### config.mk
export PLATFORM = asap7
export DESIGN_NAME = mem_arbiter
export DESIGN_NICKNAME = d
export VERILOG_FILES = /design/src/rtl/mem_arbiter.sv
export SDC_FILE = /design/constraint.sdc
export NUM_CORES = 1
export LEC_CHECK = 0
export BUFFER_PORTS_ARGS = -buffer_cell BUFx4_ASAP7_75t_R
export CORE_MARGIN = 0.5
export CORE_UTILIZATION = 55
export CORNER = BC
export CTS_CLUSTER_SIZE = 20
export DETAILED_ROUTE_END_ITERATION = 16
export GPL_ROUTABILITY_DRIVEN = 0
export PLACE_DENSITY_LB_ADDON = 0.2
export SYNTH_ARGS = -nofsm -noshare
export SYNTH_HDL_FRONTEND = slang
export SYNTH_SLANG_ARGS = --single-unit
### constraint.sdc
# times in ps, capacitances in fF
create_clock -name clk -period 725 [get_ports clk]
set_input_delay 72.5 -clock clk [delete_from_list [all_inputs] [get_ports clk]]
set_output_delay 72.5 -clock clk [all_outputs]
set_load 5 [all_outputs]
### src/rtl/mem_arbiter.sv
// mem_arbiter: shares one single-port unified memory between the instruction
// fetch port and the data (load/store) port.
// - Each granted request is latched into the m* registers and driven to memory
//   with a req/ack handshake.
// - Read data comes back with a one-cycle ready pulse on the granted port.
// - Ties alternate between the ports, and an optional watchdog aborts accesses
//   that the memory never acknowledges.
module mem_arbiter #(
   parameter int ADDR_W  = 32,
   parameter int DATA_W  = 32,
   parameter int TIMEOUT = 64
) (
   input  logic              clk,
   input  logic              rst,
   input  logic              ifReq,
   input  logic [ADDR_W-1:0] ifAddr,
   output logic [DATA_W-1:0] ifRdata,
   output logic              ifReady,
   input  logic              dReq,
   input  logic              dWrite,
   input  logic [ADDR_W-1:0] dAddr,
   input  logic [DATA_W-1:0] dWdata,
   input  logic [1:0]        dMode,
   output logic [DATA_W-1:0] dRdata,
   output logic              dReady,
   output logic              err,
   output logic              mReq,
   output logic              mWrite,
   output logic [ADDR_W-1:0] mAddr,
   output logic [DATA_W-1:0] mWdata,
   output logic [1:0]        mMode,
   input  logic [DATA_W-1:0] mRdata,
   input  logic              mAck,
   output logic              stall
);

   typedef enum logic [1:0] {
      IDLE = 2'b00,
      BUSY = 2'b01,
      RESP = 2'b10
   } state_t;

   localparam logic       GRANT_IF  = 1'b0;
   localparam logic       GRANT_D   = 1'b1;
   localparam logic [1:0] MODE_WORD = 2'b10;
   // The counter only has to reach TIMEOUT-1: the expiring cycle is the one
   // in which the count already equals TIMEOUT-1 and no ack arrives.
   localparam int               CNT_W   = (TIMEOUT > 2) ? $clog2(TIMEOUT) : 1;
   localparam logic [CNT_W-1:0] WD_LAST = CNT_W'((TIMEOUT > 0) ? (TIMEOUT - 1) : 0);
   localparam logic             WD_EN   = (TIMEOUT > 0);

   state_t            state, state_n;
   logic              grant, grant_n;
   logic              last_grant, last_grant_n;
   logic [CNT_W-1:0]  wd_cnt, wd_cnt_n;
   logic              m_req_n, m_write_n;
   logic [ADDR_W-1:0] m_addr_n;
   logic [DATA_W-1:0] m_wdata_n;
   logic [1:0]        m_mode_n;
   logic [DATA_W-1:0] if_rdata_n, d_rdata_n;
   logic              if_ready_n, d_ready_n, err_n;

   // State and every registered output; reset abandons any access in flight.
   always_ff @(posedge clk or posedge rst) begin
      if (rst) begin
         state      <= IDLE;
         grant      <= GRANT_IF;
         last_grant <= GRANT_IF;
         wd_cnt     <= {CNT_W{1'b0}};
         mReq       <= 1'b0;
         mWrite     <= 1'b0;
         mAddr      <= {ADDR_W{1'b0}};
         mWdata     <= {DATA_W{1'b0}};
         mMode      <= 2'b00;
         ifRdata    <= {DATA_W{1'b0}};
         dRdata     <= {DATA_W{1'b0}};
         ifReady    <= 1'b0;
         dReady     <= 1'b0;
         err        <= 1'b0;
      end else begin
         state      <= state_n;
         grant      <= grant_n;
         last_grant <= last_grant_n;
         wd_cnt     <= wd_cnt_n;
         mReq       <= m_req_n;
         mWrite     <= m_write_n;
         mAddr      <= m_addr_n;
         mWdata     <= m_wdata_n;
         mMode      <= m_mode_n;
         ifRdata    <= if_rdata_n;
         dRdata     <= d_rdata_n;
         ifReady    <= if_ready_n;
         dReady     <= d_ready_n;
         err        <= err_n;
      end
   end

   // Arbitration, handshake and watchdog: next state and next output values.
   always_comb begin
      state_n      = state;
      grant_n      = grant;
      last_grant_n = last_grant;
      wd_cnt_n     = wd_cnt;
      m_req_n      = mReq;
      m_write_n    = mWrite;
      m_addr_n     = mAddr;
      m_wdata_n    = mWdata;
      m_mode_n     = mMode;
      if_rdata_n   = ifRdata;
      d_rdata_n    = dRdata;
      if_ready_n   = 1'b0;
      d_ready_n    = 1'b0;
      err_n        = 1'b0;

      case (state)
         IDLE: begin
            // Data wins when it is alone, or on a tie when IF was served last.
            if (dReq && (!ifReq || (last_grant == GRANT_IF))) begin
               state_n      = BUSY;
               grant_n      = GRANT_D;
               last_grant_n = GRANT_D;
               wd_cnt_n     = {CNT_W{1'b0}};
               m_req_n      = 1'b1;
               m_write_n    = dWrite;
               m_addr_n     = dAddr;
               m_wdata_n    = dWdata;
               m_mode_n     = dMode;
            end else if (ifReq) begin
               state_n      = BUSY;
               grant_n      = GRANT_IF;
               last_grant_n = GRANT_IF;
               wd_cnt_n     = {CNT_W{1'b0}};
               m_req_n      = 1'b1;
               m_write_n    = 1'b0;
               m_addr_n     = ifAddr;
               m_wdata_n    = {DATA_W{1'b0}};
               m_mode_n     = MODE_WORD;
            end else begin
               state_n = IDLE;
            end
         end

         BUSY: begin
            // An ack in the expiry cycle takes priority over the timeout.
            if (mAck) begin
               state_n = RESP;
               m_req_n = 1'b0;
               if (grant == GRANT_D) begin
                  d_rdata_n = mRdata;
                  d_ready_n = 1'b1;
               end else begin
                  if_rdata_n = mRdata;
                  if_ready_n = 1'b1;
               end
            end else if (WD_EN && (wd_cnt == WD_LAST)) begin
               state_n = RESP;
               m_req_n = 1'b0;
               err_n   = 1'b1;
               if (grant == GRANT_D) begin
                  d_rdata_n = {DATA_W{1'b0}};
                  d_ready_n = 1'b1;
               end else begin
                  if_rdata_n = {DATA_W{1'b0}};
                  if_ready_n = 1'b1;
               end
            end else if (WD_EN) begin
               wd_cnt_n = wd_cnt + CNT_W'(1);
            end else begin
               wd_cnt_n = wd_cnt;
            end
         end

         RESP: begin
            // Ready is visible this cycle; requests are looked at again in IDLE.
            state_n = IDLE;
         end

         default: begin
            state_n = IDLE;
            m_req_n = 1'b0;
         end
      endcase
   end

   // Freeze the pipeline while any port has a request that has not completed.
   always_comb begin
      stall = (ifReq & ~ifReady) | (dReq & ~dReady);
   end

endmodule

== After elaboration in Yosys (flattened, before gate mapping) ==
Cells that the tools add are included.

* $add $sub $neg: 1
* Equal/unequal tests: 7
* Multiplexer cells: 43
* Bitwise gates (word level): 7
* Reductions and logical operators: 12

{| class="wikitable"
|+ Operators by type and width
! cell !! count
|-
| 32-bit 2-to-1 mux || 12
|-
| 6-bit 2-to-1 mux || 4
|-
| 1-bit 2-to-1 mux || 20
|-
| 6-bit case mux with 2 select lines || 1
|-
| 3-bit AND reduction || 3
|-
| 2-bit 2-to-1 mux || 4
|-
| 6-bit by 1-bit adder with 6-bit output, second input constant || 1
|-
| 6-bit equality test, second input constant || 1
|-
| 3-bit inequality test, second input constant || 2
|-
| 2-bit nonzero test || 3
|-
| 2-bit inequality test, second input constant || 2
|-
| 1-bit NOT || 4
|-
| 2-bit case mux with 2 select lines || 1
|-
| 4-bit AND reduction || 1
|-
| 1-bit case mux with 3 select lines || 1
|-
| 1-bit AND || 2
|-
| 2-bit by 1-bit equality test with 1-bit output, second input constant || 1
|-
| 2-bit equality test, second input constant || 1
|-
| 2-bit zero test || 1
|-
| 2-bit AND reduction || 1
|-
| 1-bit logical AND || 1
|-
| 1-bit zero test || 1
|-
| 1-bit logical OR || 1
|-
| 1-bit bitwise OR || 1
|}

* Bits in registers: 144
* Input bits: 136
* Output and inout port bits: 136
* Logic and storage cells: 83

== Depth between registers and ports, before layout ==
Gate-level depths: netlist of run 1.

* Depth after elaboration: 5
* Depth in mapped cells: 6
* Depth with buffers taken out: 4

== Worst setup path after synthesis of run 1 ==
OpenSTA, ideal clock, no wires.

* Path kind: input-to-output
* Start point: input dReq
* End point: output stall
* Arrival: 145.7 ps
* Required time: 652.5 ps
* Setup slack: 506.8 ps
* Stages: 3
* Buffers on the path: 2
* Path through: BUFx2 -> BUFx2 -> AO22x1

* Cells in the longest elaborated chain, start to end: 2

{| class="wikitable"
|+ RTL lines
! element !! line !! source
|-
| start, declared || 19 || <nowiki>input logic dReq,</nowiki>
|-
| 1-bit AND || 187 || <nowiki>stall = (ifReq & ~ifReady) | (dReq & ~dReady);</nowiki>
|-
| 1-bit bitwise OR || 187 ||
|-
| end, declared || 34 || <nowiki>output logic stall</nowiki>
|}

No other way between the ends.

==> PnR_summary.wiki, run 1 <==
{| class="wikitable"
! Metric !! Value
|-
| Warnings, synthesis || 1
|-
| Crit Path Category || flip-flop to flip-flop
|-
| Final TNS setup || 0 ps
|-
| Share of post-route cells with drive strength above 1 || 0.4103
|-
| Number of hold-slack violations in the final timing report || 0
|-
| Required @ worst endpoint || 779 ps
|-
| Run status || completed
|-
| Number of cells upsized or downsized after cts || 0
|-
| Critical path origin || last_grant
|-
| Synth cell types || 26
|-
| Origin of the critical flop-to-flop path || last_grant
|-
| Pre-Repair DR Iteration Count || 4
|-
| Total half-perimeter wirelength after legalization and detailed placement || 1485 um
|-
| Post-synthesis adder-cell area fraction || 0
|-
| Width of the die || 14.10 um
|-
| Class of the worst hold path || input pin to asynchronous set/reset pin
|-
| H-tree levels || 4
|-
| DRT antenna net count || 0
|-
| Number of I/O pins || 272
|-
| Primary flip-flop cell chosen by synthesis mapping || DFFASRHQNx1_ASAP7_75t_R
|-
| Inserted Clock Buffers || 17
|-
| Routed wire per std cell || 1.943 um
|-
| First DRT Iteration DRCs || 333
|-
| Min cycle time layout || 331.9 ps
|-
| Share of the core filled with cells || 0.7844
|-
| Arrival time at the worst endpoint || 386 ps
|-
| # hold bufs at CTS || 0
|-
| Core box area || 168.7 sq um
|-
| Vias in the first global route || 7184
|-
| Worst VDD drop || 3629 uV
|-
| Register area share after synthesis || 0.5788
|-
| Number of remaining DRC errors || 0
|-
| Total of buffers placed on input and output ports || 271
|-
| Number of standard-cell rows in the floorplan || 48
|-
| Total instance count after detailed placement || 1078
|-
| Mean post-synth cell area || 0.1526 sq um
|-
| Static leakage power || 61.91 nW
|-
| Post-synthesis async set-or-reset flop share || 1.000
|-
| M2 track utilization from global routing || 0.2950
|-
| First-pass GRT wire length || 3380 um
|-
| Starting density of the core || 0.5592
|-
| Growth of design area from synthesis to finish || 40.27%
|-
| Final Max Tran Viols || 0
|-
| Post-route insts no fill || 1110
|-
| Number of nets in the final layout || 1138
|-
| Critical path capture point type || flip-flop
|-
| Die footprint || 198.7 sq um
|-
| CTS max path bufs || 2
|-
| Via density per instance || 6.868
|-
| Worst clock skew on the final layout || 4.147 ps
|-
| TritonCTS clock tree || done
|-
| Grt ovf || 0
|-
| Post-Synthesis Cells || 618
|-
| Global Route M4 Usage || 0.06582
|-
| Synthesized-area fraction occupied by ao, oa, aoi and oai cells || 0.2526
|-
| Global router's overall resource usage || 0.1340
|-
| Top library cells by usage in the layout, fill and taps aside || 272 x BUFx4_ASAP7_75t_R, 148 x INVx1_ASAP7_75t_R, 144 x DFFASRHQNx1_ASAP7_75t_R, 144 x TIEHIx1_ASAP7_75t_R, 99 x AO32x1_ASAP7_75t_R
|-
| Type of element launching the critical path || flip-flop
|-
| Summed instance area of the synthesized netlist || 94.32 sq um
|-
| Layer carrying the most global-route usage || M2
|-
| Number of antenna diodes || 0
|-
| Setup Fix Bufs, Post-CTS || 0
|-
| Clock-pin slew on the worst setup and hold paths || 13 ps
|-
| TritonCTS sink count || 144
|-
| Fmax achieved || 3.013 GHz
|-
| Pwr per Cell Area || 13150 mW/mm^2
|-
| Largest cells by area after synthesis || DFFASRHQNx1_ASAP7_75t_R 58%, AO32x1_ASAP7_75t_R 12%, INVx1_ASAP7_75t_R 6.9%, OA211x2_ASAP7_75t_R 4.3%, OA21x2_ASAP7_75t_R 3.8%
|-
| Worst-path maximum fanout || 36
|-
| M3 Use GR || 0.2543
|-
| Area share of and/or/nand/nor cells after synthesis || 0.05410
|-
| Cell type with the largest total area after synthesis || DFFASRHQNx1_ASAP7_75t_R
|-
| Largest net degree at the start of global routing || 94
|-
| Max-slew headroom || 0.4038
|-
| # Max-Cap Violations || 0
|-
| Dominant combinational cell family by area after synthesis || compound AO/OA/AOI/OAI gates
|-
| Final setup viols || 0
|-
| Most common cell after layout, fill and taps aside || BUFx4_ASAP7_75t_R
|-
| FF+latch count, synth || 144
|-
| Buffer type at the clock tree root || BUFx4_ASAP7_75t_R
|-
| Slew at the pin with the worst max-slew slack || 190.8 ps
|-
| Post-synthesis xor/xnor area fraction || 0
|-
| Final wirelength || 2157 um
|-
| Via count || 7623
|-
| RSZ-0062 raised after global routing || no
|-
| Skew-Pair Late Insertion Delay || 61 ps
|-
| Share of Yosys cell area claimed by the top area cell type || 0.5788
|-
| Final clock period utilization by the worst path || 0.4578
|-
| Die Y-Extent || 14.10 um
|}
flip-flops by register name (all words and copies together) (netlist names), 2 cells and up:
| signal | count |
|---|---|
| mMode | 2 |
| state | 2 |
| dRdata | 32 |
| wd_cnt | 6 |
| mWdata | 32 |
| ifRdata | 32 |
| mAddr | 32 |
stage by stage:
step	cell area (sq um)	hold WS, ps	setup slack (ps)	power, mW
after floorplan	100.6	37.22	383.3	1.178
after global placement	127.0	38.30	403.5	1.449
after detailed placement	127.0	39.07	399.6	1.457
after CTS	132.0	28.71	396.1	1.743
after global routing	132.3	25.15	378.9	1.789
final	132.3	26.73	393.1	1.739
critical path, stage by stage (launching register included):
cell,delay (ps)
DFFASRHQNx1_ASAP7_75t_R,103
INVx1_ASAP7_75t_R,27
AND3x1_ASAP7_75t_R,84
NAND2x2_ASAP7_75t_R,58
AO32x1_ASAP7_75t_R,42
worst paths after layout:
check / to / slack [ps] / cells after the start
min in group clk: mWdata[20] / 29 / 2
max in group asynchronous: mMode[0] / 561 / 4
min reg2reg: mMode[1] / 39 / 1
max: dRdata[4] / 393 / 4
max reg2reg: dRdata[4] / 393 / 4
min: mWdata[3] / 27 / 2
cells in the mapped netlist, types with 2 or more instances:
library cell and count:
AND2x2_ASAP7_75t_R 3, AND3x1_ASAP7_75t_R 3, AND4x1_ASAP7_75t_R 2, AO21x1_ASAP7_75t_R 39, AO32x1_ASAP7_75t_R 99, BUFx2_ASAP7_75t_R 45, BUFx6f_ASAP7_75t_R 6, DFFASRHQNx1_ASAP7_75t_R 144
INVx1_ASAP7_75t_R 149, NAND2x1_ASAP7_75t_R 2, NAND2x2_ASAP7_75t_R 2, NOR2x1_ASAP7_75t_R 2, OA211x2_ASAP7_75t_R 35, OA21x2_ASAP7_75t_R 35, OAI21x1_ASAP7_75t_R 7, OR2x2_ASAP7_75t_R 33
OR4x1_ASAP7_75t_R 3
area by class of cell:
cell class              count  area (sq um)
tie cells                 144         6.299
clock inverters            10        0.9185
inverters                 149         6.546
fillers                   810         36.36
repair buffers            274         28.15
clock buffers              21         4.068
well taps                  96         2.799
multi-input cells         272         28.93
flip-flops and latches    144         54.59
kinds of logic (layout without fill, tap and decap cells):
logic type,count (synthesis),after routing
flops,144,144
compound gates,218,218
buf+inv,201,454
simple gates,54,54
other cells,1,144
report_power, final:
part | switching, mW | internal [mW]
Sequential | 0.0586 | 0.486
Clock | 0.124 | 0.164
Combinational | 0.490 | 0.419
Total | 0.672 | 1.07
per-layer routing:
layer  part of all wire  vias up  wire (um)
M6                    0        0          0
M7                    0        -          0
M5                0.061        0        131
M1                    -     2758          -
M3                 0.47      699       1016
M4                 0.17      171        373
M2                 0.29     3995        636
Power figures use the tool's default switching activity.
==> run 2: changes to the inputs <==
Settings changed: CORE_UTILIZATION 55 to 51.
Clock period 725 ps to 328 ps, I/O delays scaled along.
==> run 2 against run 1 <==
Effect of this change: the flow now finishes with violations (hold timing); utilization fell by 2.2 points; non-clock buffer count rose by 97; combinational power rose by 130%; first-iteration DRC count fell by 20%; via count rose by 7.4%; maximum frequency rose by 39%; clock skew fell by 0.79 ps; sequential cell count did not move; final cell count rose by 9.2%; register-to-register slack got worse by 300 ps; critical endpoint is now mMode[1]; largest cell class unchanged; highest routed layer unchanged.
==> PnR_summary.wiki, run 2 (synthesized netlist as in run 1, its figures left out) <==
{| class="wikitable"
! Metric !! Value
|-
| Largest net degree at the start of global routing || 69 (was 94)
|-
| Min cycle time layout || 238.2 ps (was 331.9 ps)
|-
| Most common cell after layout, fill and taps aside || BUFx4_ASAP7_75t_R (unchanged)
|-
| Setup Fix Bufs, Post-CTS || 0 (unchanged)
|-
| Cells traversed along the worst timing path || BUFx3 > OA21x2 > AND2x2 > AOI22x1 (was INVx1 > AND3x1 > NAND2x2 > AO32x1)
|-
| Worst clock skew on the final layout || 3.358 ps (was 4.147 ps)
|-
| Growth of design area from synthesis to finish || 47.98% (was 40.27%)
|-
| Required @ worst endpoint || 372 ps (was 779 ps)
|-
| Total half-perimeter wirelength after legalization and detailed placement || 1513 um (was 1485 um)
|-
| Final non-filler cell area || 139.6 sq um (was 132.3 sq um)
|-
| Number of antenna diodes || 0 (unchanged)
|-
| Static leakage power || 65.85 nW (was 61.91 nW)
|-
| Skew-Pair Late Insertion Delay || 61 ps (about the same)
|-
| Slowest stage cell on the critical path || DFFASRHQNx1_ASAP7_75t_R (unchanged)
|-
| Number of hold-slack violations in the final timing report || 3 (was 0)
|-
| Global router's overall resource usage || 0.1303 (was 0.1340)
|-
| Final Max Tran Viols || 0 (unchanged)
|-
| Number of standard-cell rows in the floorplan || 50 (was 48)
|-
| Core box area || 183.0 sq um (was 168.7 sq um)
|-
| Routed wire per std cell || 1.890 um (was 1.943 um)
|-
| Crit Path Category || flip-flop to flip-flop (unchanged)
|-
| Switching component of the power || 1.522 mW (was 0.6718 mW)
|-
| Clock-pin slew on the worst setup and hold paths || 13 ps (about the same)
|-
| M4 wire length || 359 um (was 373 um)
|-
| Final setup viols || 0 (unchanged)
|-
| Class of the worst hold path || input pin to asynchronous set/reset pin (unchanged)
|-
| Number of nets in the final layout || 1235 (was 1138)
|-
| Total of buffers placed on input and output ports || 271 (unchanged)
|-
| Starting density of the core || 0.5155 (was 0.5592)
|-
| Sequential fraction of design power || 0.308 (was 0.313)
|-
| Final wirelength || 2291 um (was 2157 um)
|-
| M3 routed WL || 1126 um (was 1016 um)
|-
| # Max-Cap Violations || 0 (unchanged)
|-
| Die footprint || 213.1 sq um (was 198.7 sq um)
|-
| Via count || 8186 (was 7623)
|-
| Die Y-Extent || 14.60 um (was 14.10 um)
|-
| Pint || 2.343 mW (was 1.068 mW)
|-
| Pwr per Cell Area || 27690 mW/mm^2 (was 13150 mW/mm^2)
|-
| WL M2 || 703 um (was 636 um)
|-
| TritonCTS clock tree || done (unchanged)
|-
| Worst-path maximum fanout || 35 (was 36)
|-
| Max-slew headroom || 0.2831 (was 0.4038)
|-
| Inserted Clock Buffers || 17 (unchanged)
|-
| Fmax achieved || 4.198 GHz (was 3.013 GHz)
|-
| Arrival time at the worst endpoint || 282 ps (was 386 ps)
|-
| Placed cell areas || 127.8 sq um (was 127.0 sq um)
|-
| First DRT Iteration DRCs || 267 (was 333)
|-
| DRT antenna net count || 0 (unchanged)
|-
| Part of the total power dissipated in the clock network || 0.158 (was 0.165)
|-
| Vias in the first global route || 7409 (was 7184)
|-
| Worst hold slack || -1.749 ps (was 26.73 ps)
|-
| Worst VDD drop || 8009 uV (was 3629 uV)
|-
| Buffer type at the clock tree root || BUFx4_ASAP7_75t_R (unchanged)
|-
| Final clock period utilization by the worst path || 0.7263 (was 0.4578)
|-
| Number of I/O pins || 272 (unchanged)
|-
| Uppermost signal routing layer after detailed routing || M5 (unchanged)
|-
| Share of the core filled with cells || 0.7628 (was 0.7844)
|-
| Width of the die || 14.60 um (was 14.10 um)
|-
| H-tree levels || 4 (unchanged)
|-
| Via density per instance || 6.754 (was 6.868)
|-
| Share of post-route cells with drive strength above 1 || 0.4622 (was 0.4103)
|-
| CTS max path bufs || 2 (unchanged)
|-
| Number of remaining DRC errors || 0 (unchanged)
|-
| Violations in the final reports || hold timing
|-
| RSZ-0062 raised after global routing || no (unchanged)
|-
| Critical path capture point type || flip-flop (unchanged)
|-
| Fraction of power spent switching nets || 0.3939 (was 0.3862)
|-
| Final TNS setup || 0 ps (unchanged)
|-
| Combinational fraction of design power || 0.534 (was 0.522)
|-
| Top library cells by usage in the layout, fill and taps aside || 272 x BUFx4_ASAP7_75t_R, 148 x INVx1_ASAP7_75t_R, 144 x DFFASRHQNx1_ASAP7_75t_R, 144 x TIEHIx1_ASAP7_75t_R, 99 x AO32x1_ASAP7_75t_R (unchanged)
|-
| TritonCTS sink count || 144 (unchanged)
|-
| Slew at the pin with the worst max-slew slack || 229.4 ps (was 190.8 ps)
|-
| Grt ovf || 0 (unchanged)
|-
| Slowest Stage Delay on Critical Path || 77 ps (was 103 ps)
|-
| Pre-Repair DR Iteration Count || 4 (unchanged)
|-
| First-pass GRT wire length || 3583 um (was 3380 um)
|-
| Run status || finished with violations (was completed)
|-
| Type of element launching the critical path || flip-flop (unchanged)
|}
==> run 2: metal layers <==
metal | up-vias | GRT usage
M1 | 2953 | -
M2 | 4299 | 0.2946
M3 | 773 | 0.2537
M4 | 161 | 0.05186
M5 | 0 | 0.04494
M6 | 0 | 0
M7 | - | 0
==> run 2: final timing paths <==
check / startpoint / to / slack [ps] / cells past startpoint
min reg2reg: mMode[1] / mMode[1] / 39 / 1
min in group clk: dWdata[8] / mWdata[8] / 3 / 3
max in group asynchronous: rst / ifRdata[25] / 229 / 3
min: rst / mWrite / -2 / 2
max: last_grant / mMode[1] / 90 / 4
max reg2reg: last_grant / mMode[1] / 90 / 4
==> run 2: area by class of cell <==
class	count	area (sq um)
tie cells	144	6.299
repair buffers	371	35.14
inverters	149	6.546
clock buffers	18	3.441
fillers	940	43.40
multi-input cells	272	28.93
well taps	100	2.916
clock inverters	14	1.720
flip-flops and latches	144	54.59
==> run 2: worst max-delay path, delay by kind of cell, from the launching register on <==
| kind | cells | cell delay (ps) |
|---|---|---|
| compound gates | 2 | 53 |
| buf+inv | 1 | 39 |
| flops | 1 | 77 |
| simple gates | 1 | 32 |
==> run 2: power by group through the flow <==
| stage | combinational, mW | clock, mW | sequential (mW) |
|---|---|---|---|
| final | 2.06 | 0.609 | 1.19 |
| after global routing | 2.13 | 0.638 | 1.21 |
| after CTS | 2.06 | 0.615 | 1.19 |
| after detailed placement | 2.03 | 0 | 1.21 |
| after global placement | 2.02 | 0 | 1.20 |
| after floorplan | 1.42 | 0 | 1.19 |
==> run 2: metrics by stage <==
step,hold WS [ps],power [mW],instances,setup slack (ps)
final,-1.749,3.865,1212,89.79
after global routing,0.1105,3.976,1212,86.57
after CTS,0.4653,3.863,1188,98.24
after detailed placement,38.74,3.237,1089,89.49
after global placement,38.31,3.223,1089,90.92
after floorplan,34.65,2.604,761,25.98
==> run 2: what timing repair did <==
action	4_1_cts	5_1_grt
resized for setup	0	0
hold endpoints to repair	99	26
hold buffers	67	24
==> run 3: changes to the inputs <==
Clock period 328 ps to 230 ps, I/O delays scaled along.
==> run 3 against run 2 <==
Effect of this change: the run now ends clean; hold slack improved by 5.3 ps; cell area rose by 5.5%; maximum frequency rose by 11%; via count rose by 5.2%; critical path depth rose by 1; combinational power rose by 47%; first-iteration DRC count fell by 13%; total power rose by 45%; register-to-register slack got worse by 75 ps; final cell count rose by 7.7%; utilization rose by 4.2 points; critical path type unchanged; largest power group unchanged.
==> PnR_summary.wiki, run 3 (synthesized netlist as in run 1, its figures left out) <==
{| class="wikitable"
! Metric !! Value
|-
| Run status || completed (was finished with violations)
|-
| Routed wire per std cell || 1.860 um (was 1.890 um)
|-
| Core box area || 183.0 sq um (unchanged)
|-
| TritonCTS sink count || 144 (unchanged)
|-
| Worst VDD drop || 10450 uV (was 8009 uV)
|-
| Worst hold slack || 3.579 ps (was -1.749 ps)
|-
| Number of cells upsized or downsized after cts || 0 (unchanged)
|-
| Share of the core filled with cells || 0.8049 (was 0.7628)
|-
| Via count || 8611 (was 8186)
|-
| Global router's overall resource usage || 0.1405 (was 0.1303)
|-
| First DRT Iteration DRCs || 233 (was 267)
|-
| Number of hold-slack violations in the final timing report || 0 (was 3)
|-
| Via density per instance || 6.598 (was 6.754)
|-
| Pwr per Cell Area || 38070 mW/mm^2 (was 27690 mW/mm^2)
|-
| Starting density of the core || 0.5155 (unchanged)
|-
| Min cycle time layout || 215.3 ps (was 238.2 ps)
|-
| TritonCTS clock tree || done (unchanged)
|-
| H-tree levels || 4 (unchanged)
|-
| Width of the die || 14.60 um (unchanged)
|-
| Number of standard-cell rows in the floorplan || 50 (unchanged)
|-
| Die Y-Extent || 14.60 um (unchanged)
|-
| Arrival time at the worst endpoint || 274 ps (was 282 ps)
|-
| Setup Fix Bufs, Post-CTS || 0 (unchanged)
|-
| Crit Path Category || flip-flop to flip-flop (unchanged)
|-
| Number of nets in the final layout || 1329 (was 1235)
|-
| DRT antenna net count || 0 (unchanged)
|-
| Grt ovf || 0 (unchanged)
|-
| RSZ-0062 raised after global routing || no (unchanged)
|-
| Largest net degree at the start of global routing || 49 (was 69)
|-
| Skew-Pair Late Insertion Delay || 62 ps (was 61 ps)
|-
| Number of antenna diodes || 0 (unchanged)
|-
| Final wirelength || 2427 um (was 2291 um)
|-
| Total half-perimeter wirelength after legalization and detailed placement || 1562 um (was 1513 um)
|-
| Final TNS setup || 0 ps (unchanged)
|-
| Most common cell after layout, fill and taps aside || BUFx4_ASAP7_75t_R (unchanged)
|-
| CTS max path bufs || 2 (unchanged)
|-
| Worst clock skew on the final layout || 3.720 ps (was 3.358 ps)
|-
| Top library cells by usage in the layout, fill and taps aside || 272 x BUFx4_ASAP7_75t_R, 174 x BUFx2_ASAP7_75t_R, 148 x INVx1_ASAP7_75t_R, 144 x DFFASRHQNx1_ASAP7_75t_R, 144 x TIEHIx1_ASAP7_75t_R (was 272 x BUFx4_ASAP7_75t_R, 148 x INVx1_ASAP7_75t_R, 144 x DFFASRHQNx1_ASAP7_75t_R, 144 x TIEHIx1_ASAP7_75t_R, 99 x AO32x1_ASAP7_75t_R)
|-
| Critical path capture point type || flip-flop (unchanged)
|-
| Share of post-route cells with drive strength above 1 || 0.5037 (was 0.4622)
|-
| First-pass GRT wire length || 3862 um (was 3583 um)
|-
| # hold bufs at CTS || 173 (was 67)
|-
| Number of I/O pins || 272 (unchanged)
|-
| Growth of design area from synthesis to finish || 56.15% (was 47.98%)
|-
| Register-to-register setup slack || 15 ps (was 90 ps)
|-
| Buffer type at the clock tree root || BUFx4_ASAP7_75t_R (unchanged)
|-
| Pre-Repair DR Iteration Count || 4 (unchanged)
|-
| Total of buffers placed on input and output ports || 271 (unchanged)
|-
| Die footprint || 213.1 sq um (unchanged)
|-
| Number of remaining DRC errors || 0 (unchanged)
|-
| Total power || 5.606 mW (was 3.865 mW)
|-
| Static leakage power || 70.60 nW (was 65.85 nW)
|-
| Vias in the first global route || 8265 (was 7409)
|-
| # Max-Cap Violations || 0 (unchanged)
|-
| Clock-pin slew on the worst setup and hold paths || 14 ps (was 13 ps)
|-
| Slew at the pin with the worst max-slew slack || 133.4 ps (was 229.4 ps)
|-
| Fmax achieved || 4.644 GHz (was 4.198 GHz)
|-
| Worst-path maximum fanout || 33 (was 35)
|-
| Max-slew headroom || 0.5830 (was 0.2831)
|-
| Inserted Clock Buffers || 17 (unchanged)
|-
| Total instance count after detailed placement || 1100 (was 1089)
|-
| Required @ worst endpoint || 289 ps (was 372 ps)
|-
| Final clock period utilization by the worst path || 0.9363 (was 0.7263)
|-
| Final setup viols || 0 (unchanged)
|-
| Post-route insts no fill || 1305 (was 1212)
|-
| Final Max Tran Viols || 0 (unchanged)
|-
| Class of the worst hold path || input pin to flip-flop (was input pin to asynchronous set/reset pin)
|-
| Type of element launching the critical path || flip-flop (unchanged)
|}
-- run 3: cell types whose count changed in the layout (fill, tap and decap cells not counted), sizes merged --
cell and delta:
INV -3, CKINVDC +2, BUF +94
-- run 3: cell type report --
cell class                      count  area [sq um]
Sequential cell                   144         54.59
Timing Repair Buffer              465         42.38
Fill cell                         825         35.71
Multi-Input combinational cell    272         28.93
Inverter                          149         6.546
Tie cell                          144         6.299
Clock buffer                       18         3.543
Tap cell                          100         2.916
Clock inverter                     13         2.070
-- run 3: worst paths after layout --
kind | startpoint | cells past startpoint | endpoint
min in group asynchronous | rst | 4 | mWdata[19]
setup / recovery | wd_cnt[0] | 5 | ifRdata[18]
hold / removal | dWdata[26] | 4 | mWdata[26]
setup reg to reg | wd_cnt[0] | 5 | ifRdata[18]
max in group asynchronous | rst | 5 | err
hold reg to reg | mMode[1] | 1 | mMode[1]
-- run 3: critical path, cell delays in order (launching register included) --
cell                     delay (ps)
DFFASRHQNx1_ASAP7_75t_R          57
OR4x2_ASAP7_75t_R                42
OAI21x1_ASAP7_75t_R              24
NAND2x2_ASAP7_75t_R              35
AO32x1_ASAP7_75t_R               35
BUFx2_ASAP7_75t_R                14
-- run 3: power breakdown --
group	switching, mW	internal (mW)	total (mW)
Combinational	1.62	1.41	3.03
Sequential	0.160	1.53	1.69
Clock	0.415	0.469	0.884
Total	2.20	3.41	5.61
-- run 3: metrics by stage --
stage	setup WS, ps	area [sq um]
2_1_floorplan	51.79	100.6
3_3_place_gp	32.14	129.0
3_5_place_dp	30.80	129.0
4_1_cts	17.14	147.2
5_1_grt	9.493	147.3
6_report	14.65	147.3
-- run 3: routing by layer --
metal	routed length [um]	part of all wire	track usage
M2	752	0.31	0.3127
M3	1195	0.49	0.2809
M4	352	0.15	0.05149
M5	127	0.052	0.04903
M6	0	0	0
M7	0	0	0
